## config.mk

```make
export PLATFORM = ihp-sg13g2
export DESIGN_NAME = alu_issue_wb
export DESIGN_NICKNAME = d
export VERILOG_FILES = /design/src/rtl/alu_issue_wb.sv
export SDC_FILE = /design/constraint.sdc
export NUM_CORES = 1
export LEC_CHECK = 0
export ABC_AREA = 1
export BUFFER_PORTS_ARGS = -buffer_cell sg13g2_buf_2
export CORE_ASPECT_RATIO = 1.2
export CORE_UTILIZATION = 40
export DETAILED_ROUTE_END_ITERATION = 8
export PLACE_DENSITY = 0.64
export RECOVER_POWER = 25
export SYNTH_ARGS = -nofsm -noshare
export SYNTH_HDL_FRONTEND = slang
export SYNTH_SLANG_ARGS = --single-unit
```

## constraint.sdc

```tcl
create_clock -name clk -period 2.4 [get_ports clk]
set_input_delay 0.24 -clock clk [delete_from_list [all_inputs] [get_ports clk]]
set_output_delay 0.24 -clock clk [all_outputs]
set_load 0.005 [all_outputs]
```

## src/rtl/alu_issue_wb.sv

```systemverilog
// ---------------------------------------------------------------------------
// alu_issue_wb
//
// Issue / write-back controller between RV32I fetch-decode and the ALU.
// Accepts one OP or OP-IMM instruction over a valid/ready handshake. It decodes
// the instruction into a 4-bit ALU opcode and operand B (imme_rs), and strobes
// op_valid for one cycle. It then waits for the ALU result and performs a
// single-cycle register-file write-back. Only one operation is in flight.
//
// Ports
//   clk, rst_n      rising-edge clock, asynchronous active-low reset
//   instr_valid     instruction offered by decode
//   instr_ready     block is idle and can accept an instruction
//   instr           RV32I instruction word
//   rs1_addr        register-file read address (rs_data goes straight to ALU)
//   rs2_addr        register-file read address for rs2_data
//   rs2_data        register-file rs2 value (operand B for R-type)
//   opcode          ALU opcode {bit3, funct3}
//   imme_rs         ALU operand B
//   op_valid        one-cycle ALU start strobe
//   alu_data_out    ALU result
//   alu_data_valid  ALU result valid
//   rd_we           write-back enable (never asserted for x0)
//   rd_addr         write-back register
//   rd_data         write-back data
//   illegal_instr   one-cycle pulse when an offered instruction is rejected
//   alu_timeout     one-cycle pulse when the ALU fails to answer in MAX_WAIT
// ---------------------------------------------------------------------------
module alu_issue_wb #(
  parameter int BUS_WIDTH    = 32,
  parameter int OPCODE_WIDTH = 4,
  parameter int MAX_WAIT     = 16
) (
  input  logic                    clk,
  input  logic                    rst_n,
  input  logic                    instr_valid,
  output logic                    instr_ready,
  input  logic [31:0]             instr,
  output logic [4:0]              rs1_addr,
  output logic [4:0]              rs2_addr,
  input  logic [BUS_WIDTH-1:0]    rs2_data,
  output logic [OPCODE_WIDTH-1:0] opcode,
  output logic [BUS_WIDTH-1:0]    imme_rs,
  output logic                    op_valid,
  input  logic [BUS_WIDTH-1:0]    alu_data_out,
  input  logic                    alu_data_valid,
  output logic                    rd_we,
  output logic [4:0]              rd_addr,
  output logic [BUS_WIDTH-1:0]    rd_data,
  output logic                    illegal_instr,
  output logic                    alu_timeout
);

  // -------------------------------------------------------------------------
  // Configuration checks
  // -------------------------------------------------------------------------
  if (OPCODE_WIDTH != 4) begin : g_bad_opcode_width
    $error("alu_issue_wb: OPCODE_WIDTH must be 4");
  end
  if (MAX_WAIT < 1 || MAX_WAIT > 255) begin : g_bad_max_wait
    $error("alu_issue_wb: MAX_WAIT must be in 1..255");
  end
  if (BUS_WIDTH < 12) begin : g_bad_bus_width
    $error("alu_issue_wb: BUS_WIDTH must hold a 12-bit immediate");
  end

  localparam logic [6:0] OPC_OP     = 7'b0110011;
  localparam logic [6:0] OPC_OP_IMM = 7'b0010011;
  localparam logic [6:0] F7_ZERO    = 7'b0000000;
  localparam logic [6:0] F7_ALT     = 7'b0100000;

  // Last count value of the WAIT counter; reaching it without a result
  // means MAX_WAIT WAIT cycles have elapsed.
  localparam logic [7:0] WAIT_LAST  = 8'(MAX_WAIT - 1);

  typedef enum logic [1:0] {
    S_IDLE,
    S_ISSUE,
    S_WAIT,
    S_WB
  } state_t;

  state_t               state;
  logic [4:0]           rd_q;
  logic                 is_r_q;     // operand B comes from rs2_data
  logic [BUS_WIDTH-1:0] imme_q;
  logic [7:0]           wait_cnt;

  // -------------------------------------------------------------------------
  // Instruction decode (pure function of the offered word)
  // -------------------------------------------------------------------------
  logic [6:0]           dec_major;
  logic [2:0]           dec_f3;
  logic [6:0]           dec_f7;
  logic                 dec_legal;
  logic                 dec_is_r;
  logic                 dec_bit3;
  logic [BUS_WIDTH-1:0] dec_imm;

  assign dec_major = instr[6:0];
  assign dec_f3    = instr[14:12];
  assign dec_f7    = instr[31:25];

  // NOTE: every always_comb output gets a default first so no path can leave
  // it unassigned and infer a latch.
  always_comb begin
    dec_legal = 1'b0;
    dec_is_r  = 1'b0;
    dec_bit3  = 1'b0;
    dec_imm   = '0;
    case (dec_major)
      OPC_OP: begin
        dec_is_r = 1'b1;
        // The alternate funct7 only exists for SUB and SRA.
        dec_legal = (dec_f7 == F7_ZERO) ||
                    ((dec_f7 == F7_ALT) && (dec_f3 == 3'b000 || dec_f3 == 3'b101));
        dec_bit3  = instr[30];
      end
      OPC_OP_IMM: begin
        case (dec_f3)
          3'b001: begin
            dec_legal = (dec_f7 == F7_ZERO);
            dec_imm   = {{(BUS_WIDTH-5){1'b0}}, instr[24:20]};
          end
          3'b101: begin
            dec_legal = (dec_f7 == F7_ZERO) || (dec_f7 == F7_ALT);
            dec_bit3  = instr[30];     // SRAI vs SRLI
            dec_imm   = {{(BUS_WIDTH-5){1'b0}}, instr[24:20]};
          end
          default: begin
            // instr[30] is an immediate bit here, not an opcode modifier.
            dec_legal = 1'b1;
            dec_imm   = {{(BUS_WIDTH-12){instr[31]}}, instr[31:20]};
          end
        endcase
      end
      default: dec_legal = 1'b0;
    endcase
  end

  // During ISSUE an R-type operand B is forwarded from the register file so
  // the ALU sees it together with op_valid; it is captured at the end of
  // ISSUE and held from the register afterwards.
  assign imme_rs = (state == S_ISSUE && is_r_q) ? rs2_data : imme_q;

  // -------------------------------------------------------------------------
  // Control FSM with registered outputs
  // -------------------------------------------------------------------------
  // NOTE: sequential state uses non-blocking assignments so every register
  // samples pre-edge values regardless of statement order.
  always_ff @(posedge clk or negedge rst_n) begin
    if (!rst_n) begin
      state         <= S_IDLE;
      instr_ready   <= 1'b0;
      rs1_addr      <= '0;
      rs2_addr      <= '0;
      opcode        <= '0;
      op_valid      <= 1'b0;
      rd_we         <= 1'b0;
      rd_addr       <= '0;
      rd_data       <= '0;
      illegal_instr <= 1'b0;
      alu_timeout   <= 1'b0;
      rd_q          <= '0;
      is_r_q        <= 1'b0;
      imme_q        <= '0;
      wait_cnt      <= '0;
    end else begin
      // Single-cycle strobes default low.
      op_valid      <= 1'b0;
      rd_we         <= 1'b0;
      illegal_instr <= 1'b0;
      alu_timeout   <= 1'b0;

      case (state)
        S_IDLE: begin
          instr_ready <= 1'b1;
          if (instr_valid && instr_ready) begin
            if (dec_legal) begin
              rd_q        <= instr[11:7];
              rs1_addr    <= instr[19:15];
              rs2_addr    <= instr[24:20];
              opcode      <= {dec_bit3, dec_f3};
              is_r_q      <= dec_is_r;
              imme_q      <= dec_imm;
              op_valid    <= 1'b1;
              instr_ready <= 1'b0;
              state       <= S_ISSUE;
            end else begin
              illegal_instr <= 1'b1;
            end
          end
        end

        S_ISSUE: begin
          if (is_r_q) begin
            imme_q <= rs2_data;
          end
          wait_cnt <= '0;
          if (alu_data_valid) begin
            rd_we   <= (rd_q != 5'd0);
            rd_addr <= rd_q;
            rd_data <= alu_data_out;
            state   <= S_WB;
          end else begin
            state <= S_WAIT;
          end
        end

        S_WAIT: begin
          if (alu_data_valid) begin
            rd_we   <= (rd_q != 5'd0);
            rd_addr <= rd_q;
            rd_data <= alu_data_out;
            state   <= S_WB;
          end else if (wait_cnt == WAIT_LAST) begin
            alu_timeout <= 1'b1;
            instr_ready <= 1'b1;
            state       <= S_IDLE;
          end else begin
            wait_cnt <= wait_cnt + 8'd1;
          end
        end

        S_WB: begin
          // The write-back cycle is spent even when rd is x0.
          instr_ready <= 1'b1;
          state       <= S_IDLE;
        end

        default: begin
          instr_ready <= 1'b0;
          state       <= S_IDLE;
        end
      endcase
    end
  end

endmodule

```

==> results of run 1 <==
[metal layers]
layer	vias to the layer above	wire length, um
Metal1	2438	-
Metal2	2120	10400
Metal5	-	0
Metal4	0	105
Metal3	36	10600
[worst reg2reg max path, stage by stage, from the launching register on]
cell	delay (ps)
dfrbpq_1	200
inv_2	40
nor2_2	30
buf_1	150
a21oi_1	160
nand4_1	300
buf_1	220
buf_1	180
o21ai_1	80
nand2_2	70
nand2_1	40
[cells by family (layout without fill, tap and decap cells)]
family / after synthesis / after routing
DFF: 104 / 104
muxes: 47 / 47
and+or+nand+nor: 277 / 277
buffers and inverters: 78 / 318
AOI/OAI and AO/OA: 70 / 70
[metrics by stage]
stage               cell area (um2)  power [mW]  utilization [%]  setup WS (ps)  cells
finish                        12300        5.59             52.0            601    816
global route                  12300        5.82             52.0            406    816
floorplan                      9790        3.60                -           1330    576
detailed placement            11500        4.11             48.6            666    791
CTS                           12300        5.63             52.0            553    816
global placement              11500        4.09             48.6            727    791
[power by group]
group	switching [mW]	internal, mW
registers	0.130	2.85
logic	0.530	0.570
clock network	0.501	1.01
[synth_stat cells, types with 8 or more instances]
cell type,count,area (um2)
a21oi_1,12,109
buf_1,10,72.6
buf_2,15,136
buf_8,8,189
dfrbpq_1,104,5090
inv_1,32,174
mux2_1,47,853
nand2_1,99,719
nand2_2,84,914
nand3_1,63,572
nor2_1,9,65.3
o21ai_1,57,517
[area by class of cell]
type                       count  area [um2]
fill                        1337       11400
multi-input combinational    394        4000
sequential                   104        5090
inverter                      42         258
clock inverter                 8        43.5
clock buffer                  17         749
timing repair buffer         251        2180
[registers in the layout (all words and copies together), names as in the netlist]
signal         cells
alu_timeout        1
illegal_instr      1
imme_q            32
instr_ready        1
is_r_q             1
op_valid           1
opcode             4
rd_addr            5
rd_data           32
rd_q               5
rd_we              1
rs1_addr           5
rs2_addr           5
state              2
wait_cnt           8
[worst max path at each step]
stage                                   to  cells after the start  slack (ps)
finish                         imme_rs[27]                     10         600
global route                   imme_rs[26]                     10         410
CTS                            imme_rs[24]                     10         550
detailed placement  imme_q[22]$_DFFE_PN0P_                     10         670
global placement    imme_q[29]$_DFFE_PN0P_                     10         730
floorplan              rd_q[2]$_DFFE_PN0P_                      9        1330
==> results.sh, run 1 <==
export IMPL_gp_congestion=0.565
export IMPL_status="finished with violations"
export IMPL_dp_hpwl_um=17500
export IMPL_clock_sinks=104
export IMPL_whs_endpoint="rs1_addr[3]$_DFFE_PN0P_"
export IMPL_clkLatencyLatePin_ps=300
export IMPL_failed_checks="fanout limit"
export IMPL_cp_num_buf_inv=6
export IMPL_slowest_delay_ps=200
export IMPL_syn_to_final_growth_pct=25.8
export IMPL_track_usage_pct=7.66
export IMPL_cts_setup_buffers=0
export IMPL_remaining_drc_errors=0
export IMPL_worstSetupPathType="register to primary output"
export IMPL_grt_pass1_vias=4929
export IMPL_drive_gt1_share_pct=37.9
export IMPL_seq_area_frac_synth_pct=52.0
export IMPL_syn_inst=576
export IMPL_nWellTaps=0
export IMPL_final_common_cell="buf_2"
export IMPL_holdPathStages=3
export IMPL_antenna_found_initial=0
export IMPL_slew_headroom_pct=81.6
export IMPL_crit_top_cell="buf_1"
export IMPL_final_min_clock_period_ps=1800
export IMPL_yosysWarnings=1
export IMPL_synth_ff_latch_count=104
export IMPL_cp_end_kind="primary output"
export IMPL_rsz0062_at_grt="false"
export IMPL_ff2ff_path_depth=10
export IMPL_fin_nets=910
export IMPL_row_count=44
export IMPL_vias=4594
export IMPL_critical_path_top_delay_family="buffers and inverters"
export IMPL_critPathSlowestCell="dfrbpq_1"
export IMPL_drtIter0Drc=185
export IMPL_crit_fanout=8
export IMPL_wl_um=21100
export IMPL_cap_violations=0
export IMPL_busiest_layer="Metal2"
export IMPL_min_path_type="input port to register"
export IMPL_arrival_ps=1560
export IMPL_rr_endpoint="imme_q[26]$_DFFE_PN0P_"
export IMPL_worstMarginPinSlew_ps=462
export IMPL_fp_coreArea_um2=23700
export IMPL_drv_fanout=1
export IMPL_hp_start="instr[18]"
export IMPL_required_ps=2160
export IMPL_final_setup_tns_ps=0
export IMPL_port_buffers=187
export IMPL_rrSetupSlack_ps=830
export IMPL_cts_htree_levels=4
export IMPL_ant_nets=0
export IMPL_syn_nets=676
export IMPL_synthSimpleGateAreaFrac_pct=25.6
export IMPL_drtPass1Iterations=4
export IMPL_wl_per_cell_um=25.9
export IMPL_fin_crit_sh_pct=75.0
export IMPL_synthMuxAreaShare_pct=8.71
export IMPL_r2r_start="state[0]$_DFFE_PN0P_"
export IMPL_synth_compound_area_share_pct=6.50
export IMPL_skew_ps=3.29
export IMPL_hold_buffers=0
export IMPL_diodes=0
export IMPL_hold_ws_ps=124
export IMPL_fp_dieW_um=178
export IMPL_cp_start_kind="register"
export IMPL_cp_cell_sequence="inv_2 -> nor2_2 -> nand2_1 -> buf_1 -> buf_2 -> buf_1 -> buf_1 -> nand2_1 -> o21ai_1 -> buf_2"
export IMPL_final_cell_mix="buf_2 (188), dfrbpq_1 (104), nand2_1 (99)"
export IMPL_post_cts_resized=0
export IMPL_synthesis_area_um2=9790
export IMPL_cts_root_buf="buf_8"
export IMPL_metal4_usage_pct=0.0244
export IMPL_synth_comb_area_leader="simple AND/OR/NAND/NOR gates"
export IMPL_via_per_inst=5.63
export IMPL_synth_distinct_cells=25
export IMPL_cts_inserted_buffers=17
export IMPL_ir_drop_mv=6.37
export IMPL_synth_area_per_cell_um2=17.0
export IMPL_power_leakage_nw=801
export IMPL_fmax_mhz=556
export IMPL_fp_dieH_um=206
export IMPL_grt_util_metal2_pct=17.6
export IMPL_power_density_nw_per_um2=454
export IMPL_slew_viol_final=0
export IMPL_grt_use_metal3_pct=13.4
export IMPL_setup_viol=0
export IMPL_cts_clk_slew_worst_paths_ps=30
export IMPL_grt_pass1_wl_um=32200
export IMPL_die_area_um2=36700
export IMPL_boundaryPins=188
export IMPL_initial_utilization_pct=41.3
export IMPL_crit_start="state[0]$_DFFE_PN0P_"
export IMPL_grt_overflow=0
export IMPL_grt_start_max_net_pins=17
export IMPL_cts_tree="built"
export IMPL_hold_viol=0
export IMPL_ys_flop_type="dfrbpq_1"
export IMPL_cts_buffer_depth=2
export IMPL_synth_xor_area_share_pct=0
No activity file was read; power rests on OpenSTA's default activity.
==> run 2: changes to the inputs <==
--- a/config.mk
+++ b/config.mk
@@ -10,7 +10,7 @@
 export CORE_ASPECT_RATIO = 1.2
 export CORE_UTILIZATION = 40
 export DETAILED_ROUTE_END_ITERATION = 8
-export PLACE_DENSITY = 0.64
+export PLACE_DENSITY = 0.67
 export RECOVER_POWER = 25
 export SYNTH_ARGS = -nofsm -noshare
 export SYNTH_HDL_FRONTEND = slang
==> constraint.sdc (replaced) <==
create_clock -name clk -period 1.6 [get_ports clk]
set_input_delay 0.16 -clock clk [delete_from_list [all_inputs] [get_ports clk]]
set_output_delay 0.16 -clock clk [all_outputs]
set_load 0.005 [all_outputs]
==> run 2 against run 1 <==
Effect of this change:
- the flow still finishes with violations (fanout limit)
- sequential power up 50%
- highest routed layer unchanged
- wire length up 1.4%
- final area up 0.82%
- via count down 0.46%
- core utilization up 0.43 points
- clock skew up 2.6 ps
- setup slack worse by 500 ps
- combinational power up 53%
- die area unchanged
- clock power up 50%
- sequential share of layout area down 0.34 points
==> results.sh, run 2 (synthesis gave the netlist of run 1 again) <==
export IMPL_status="finished with violations"
export IMPL_failed_checks="fanout limit"
export IMPL_place_inst=801
export IMPL_final_common_cell="buf_2"
export IMPL_rsz0062_at_grt="false"
export IMPL_clock_sinks=104
export IMPL_grt_pass1_vias=4930
export IMPL_drtIter0Drc=196
export IMPL_syn_to_final_growth_pct=26.8
export IMPL_fillers=1348
export IMPL_gp_congestion=0.552
export IMPL_fin_ws_ps=98.8
export IMPL_grt_util_metal2_pct=17.7
export IMPL_drv_fanout=1
export IMPL_nWellTaps=0
export IMPL_wl_um=21400
export IMPL_cp_start_kind="register"
export IMPL_ir_drop_mv=18.5
export IMPL_min_path_type="input port to register"
export IMPL_worstSetupPathType="register to primary output"
export IMPL_fp_dieH_um=206
export IMPL_dp_hpwl_um=17900
export IMPL_via_per_inst=5.53
export IMPL_cts_htree_levels=4
export IMPL_fp_coreArea_um2=23700
export IMPL_wl_per_cell_um=25.9
export IMPL_power_leakage_nw=791
export IMPL_cts_clk_slew_worst_paths_ps=30
export IMPL_largestRegisters="imme_q (32), rd_data (32), wait_cnt (8)"
export IMPL_ant_nets=0
export IMPL_cp_end_kind="primary output"
export IMPL_required_ps=1440
export IMPL_fin_crit_sh_pct=93.8
export IMPL_vias=4573
export IMPL_crit_fanout=7
export IMPL_fin_nets=921
export IMPL_dp_slack_ps=274
export IMPL_cts_inserted_buffers=17
export IMPL_slew_headroom_pct=90.6
export IMPL_boundaryPins=188
export IMPL_port_buffers=187
export IMPL_initial_utilization_pct=41.3
export IMPL_clkLatencyLatePin_ps=290
export IMPL_final_setup_tns_ps=0
export IMPL_slew_viol_final=0
export IMPL_setup_viol=0
export IMPL_final_cell_mix="buf_2 (190), dfrbpq_1 (104), nand2_1 (99)"
export IMPL_grt_use_metal3_pct=13.6
export IMPL_power_density_nw_per_um2=677
export IMPL_cts_buffer_depth=2
export IMPL_diodes=0
export IMPL_cts_tree="built"
export IMPL_busiest_layer="Metal2"
export IMPL_grt_overflow=0
export IMPL_metal4_usage_pct=0.0244
export IMPL_skew_ps=5.85
export IMPL_hold_buffers=0
export IMPL_worstMarginPinSlew_ps=236
export IMPL_grt_start_max_net_pins=17
export IMPL_cts_root_buf="buf_8"
export IMPL_antenna_found_initial=0
export IMPL_fp_dieW_um=178
export IMPL_fmax_mhz=666
export IMPL_die_area_um2=36700
export IMPL_cap_violations=0
export IMPL_finalPower_mw=8.40
export IMPL_drtPass1Iterations=4
export IMPL_row_count=44
export IMPL_remaining_drc_errors=0
export IMPL_final_min_clock_period_ps=1500
export IMPL_hold_viol=0
export IMPL_grt_pass1_wl_um=32600
export IMPL_drive_gt1_share_pct=38.0
export IMPL_final_cells=827
export IMPL_track_usage_pct=7.76
export IMPL_arrival_ps=1340
[run 2: changes by cell type in the layout (fill, tap and decap cells not counted), sizes merged]
cell,delta
buf,+11
[run 2: worst paths after layout]
check,cells past startpoint,startpoint,slack (ps),end
worst max-delay path,7,state[0]$_DFFE_PN0P_,100,imme_rs[3]
worst min-delay path,3,instr[19],50,rs1_addr[4]$_DFFE_PN0P_
worst max register to register,10,state[0]$_DFFE_PN0P_,230,imme_q[29]$_DFFE_PN0P_
worst min register to register,2,opcode[0]$_DFFE_PN0P_,290,opcode[0]$_DFFE_PN0P_
max in group asynchronous,4,rst_n,680,rd_data[8]$_DFFE_PN0P_
min in group asynchronous,1,rst_n,220,state[0]$_DFFE_PN0P_
[run 2: final cells by class]
type	instances	area, um2	area share, %
repair buffers	262	2280	18.3
flip-flops and latches	104	5090	41.0
clock inverters	8	43.5	0.351
multi-input cells	394	4000	32.2
inverters	42	258	2.07
clock buffers	17	749	6.03
[run 2: what timing repair did]
item | 4_1_cts | 5_1_grt
endpoints found under the setup margin | 14 | 9
setup buffers | 1 | 0
gates resized for setup | 0 | 3
pin swaps | 1 | 1
[run 2: through the flow]
step | util, % | cell area [um2] | hold slack, ps
floorplan | - | 9790 | 257
global placement | 49.1 | 11600 | 278
detailed placement | 49.1 | 11600 | 280
CTS | 52.5 | 12400 | 24.6
global route | 52.4 | 12400 | 27.6
finish | 52.4 | 12400 | 49.0
[run 2: where the power goes]
| group | internal [mW] | switching (mW) | total [mW] |
|---|---|---|---|
| sequential | 4.28 | 0.193 | 4.47 |
| clock | 1.51 | 0.747 | 2.26 |
| combinational | 0.863 | 0.812 | 1.68 |
| total | 6.65 | 1.75 | 8.40 |
[run 2: critical path: stages, from the launching register on]
cell and delay (ps):
dfrbpq_1 220, inv_2 50, nor2_2 80, nand2_1 100, buf_1 170, buf_1 150, mux2_1 190, buf_2 90
[run 2: layer usage]
metal,vias up,wire [um]
Metal1,2459,-
Metal4,0,409
Metal2,2046,10400
Metal3,68,10600
Metal5,-,0
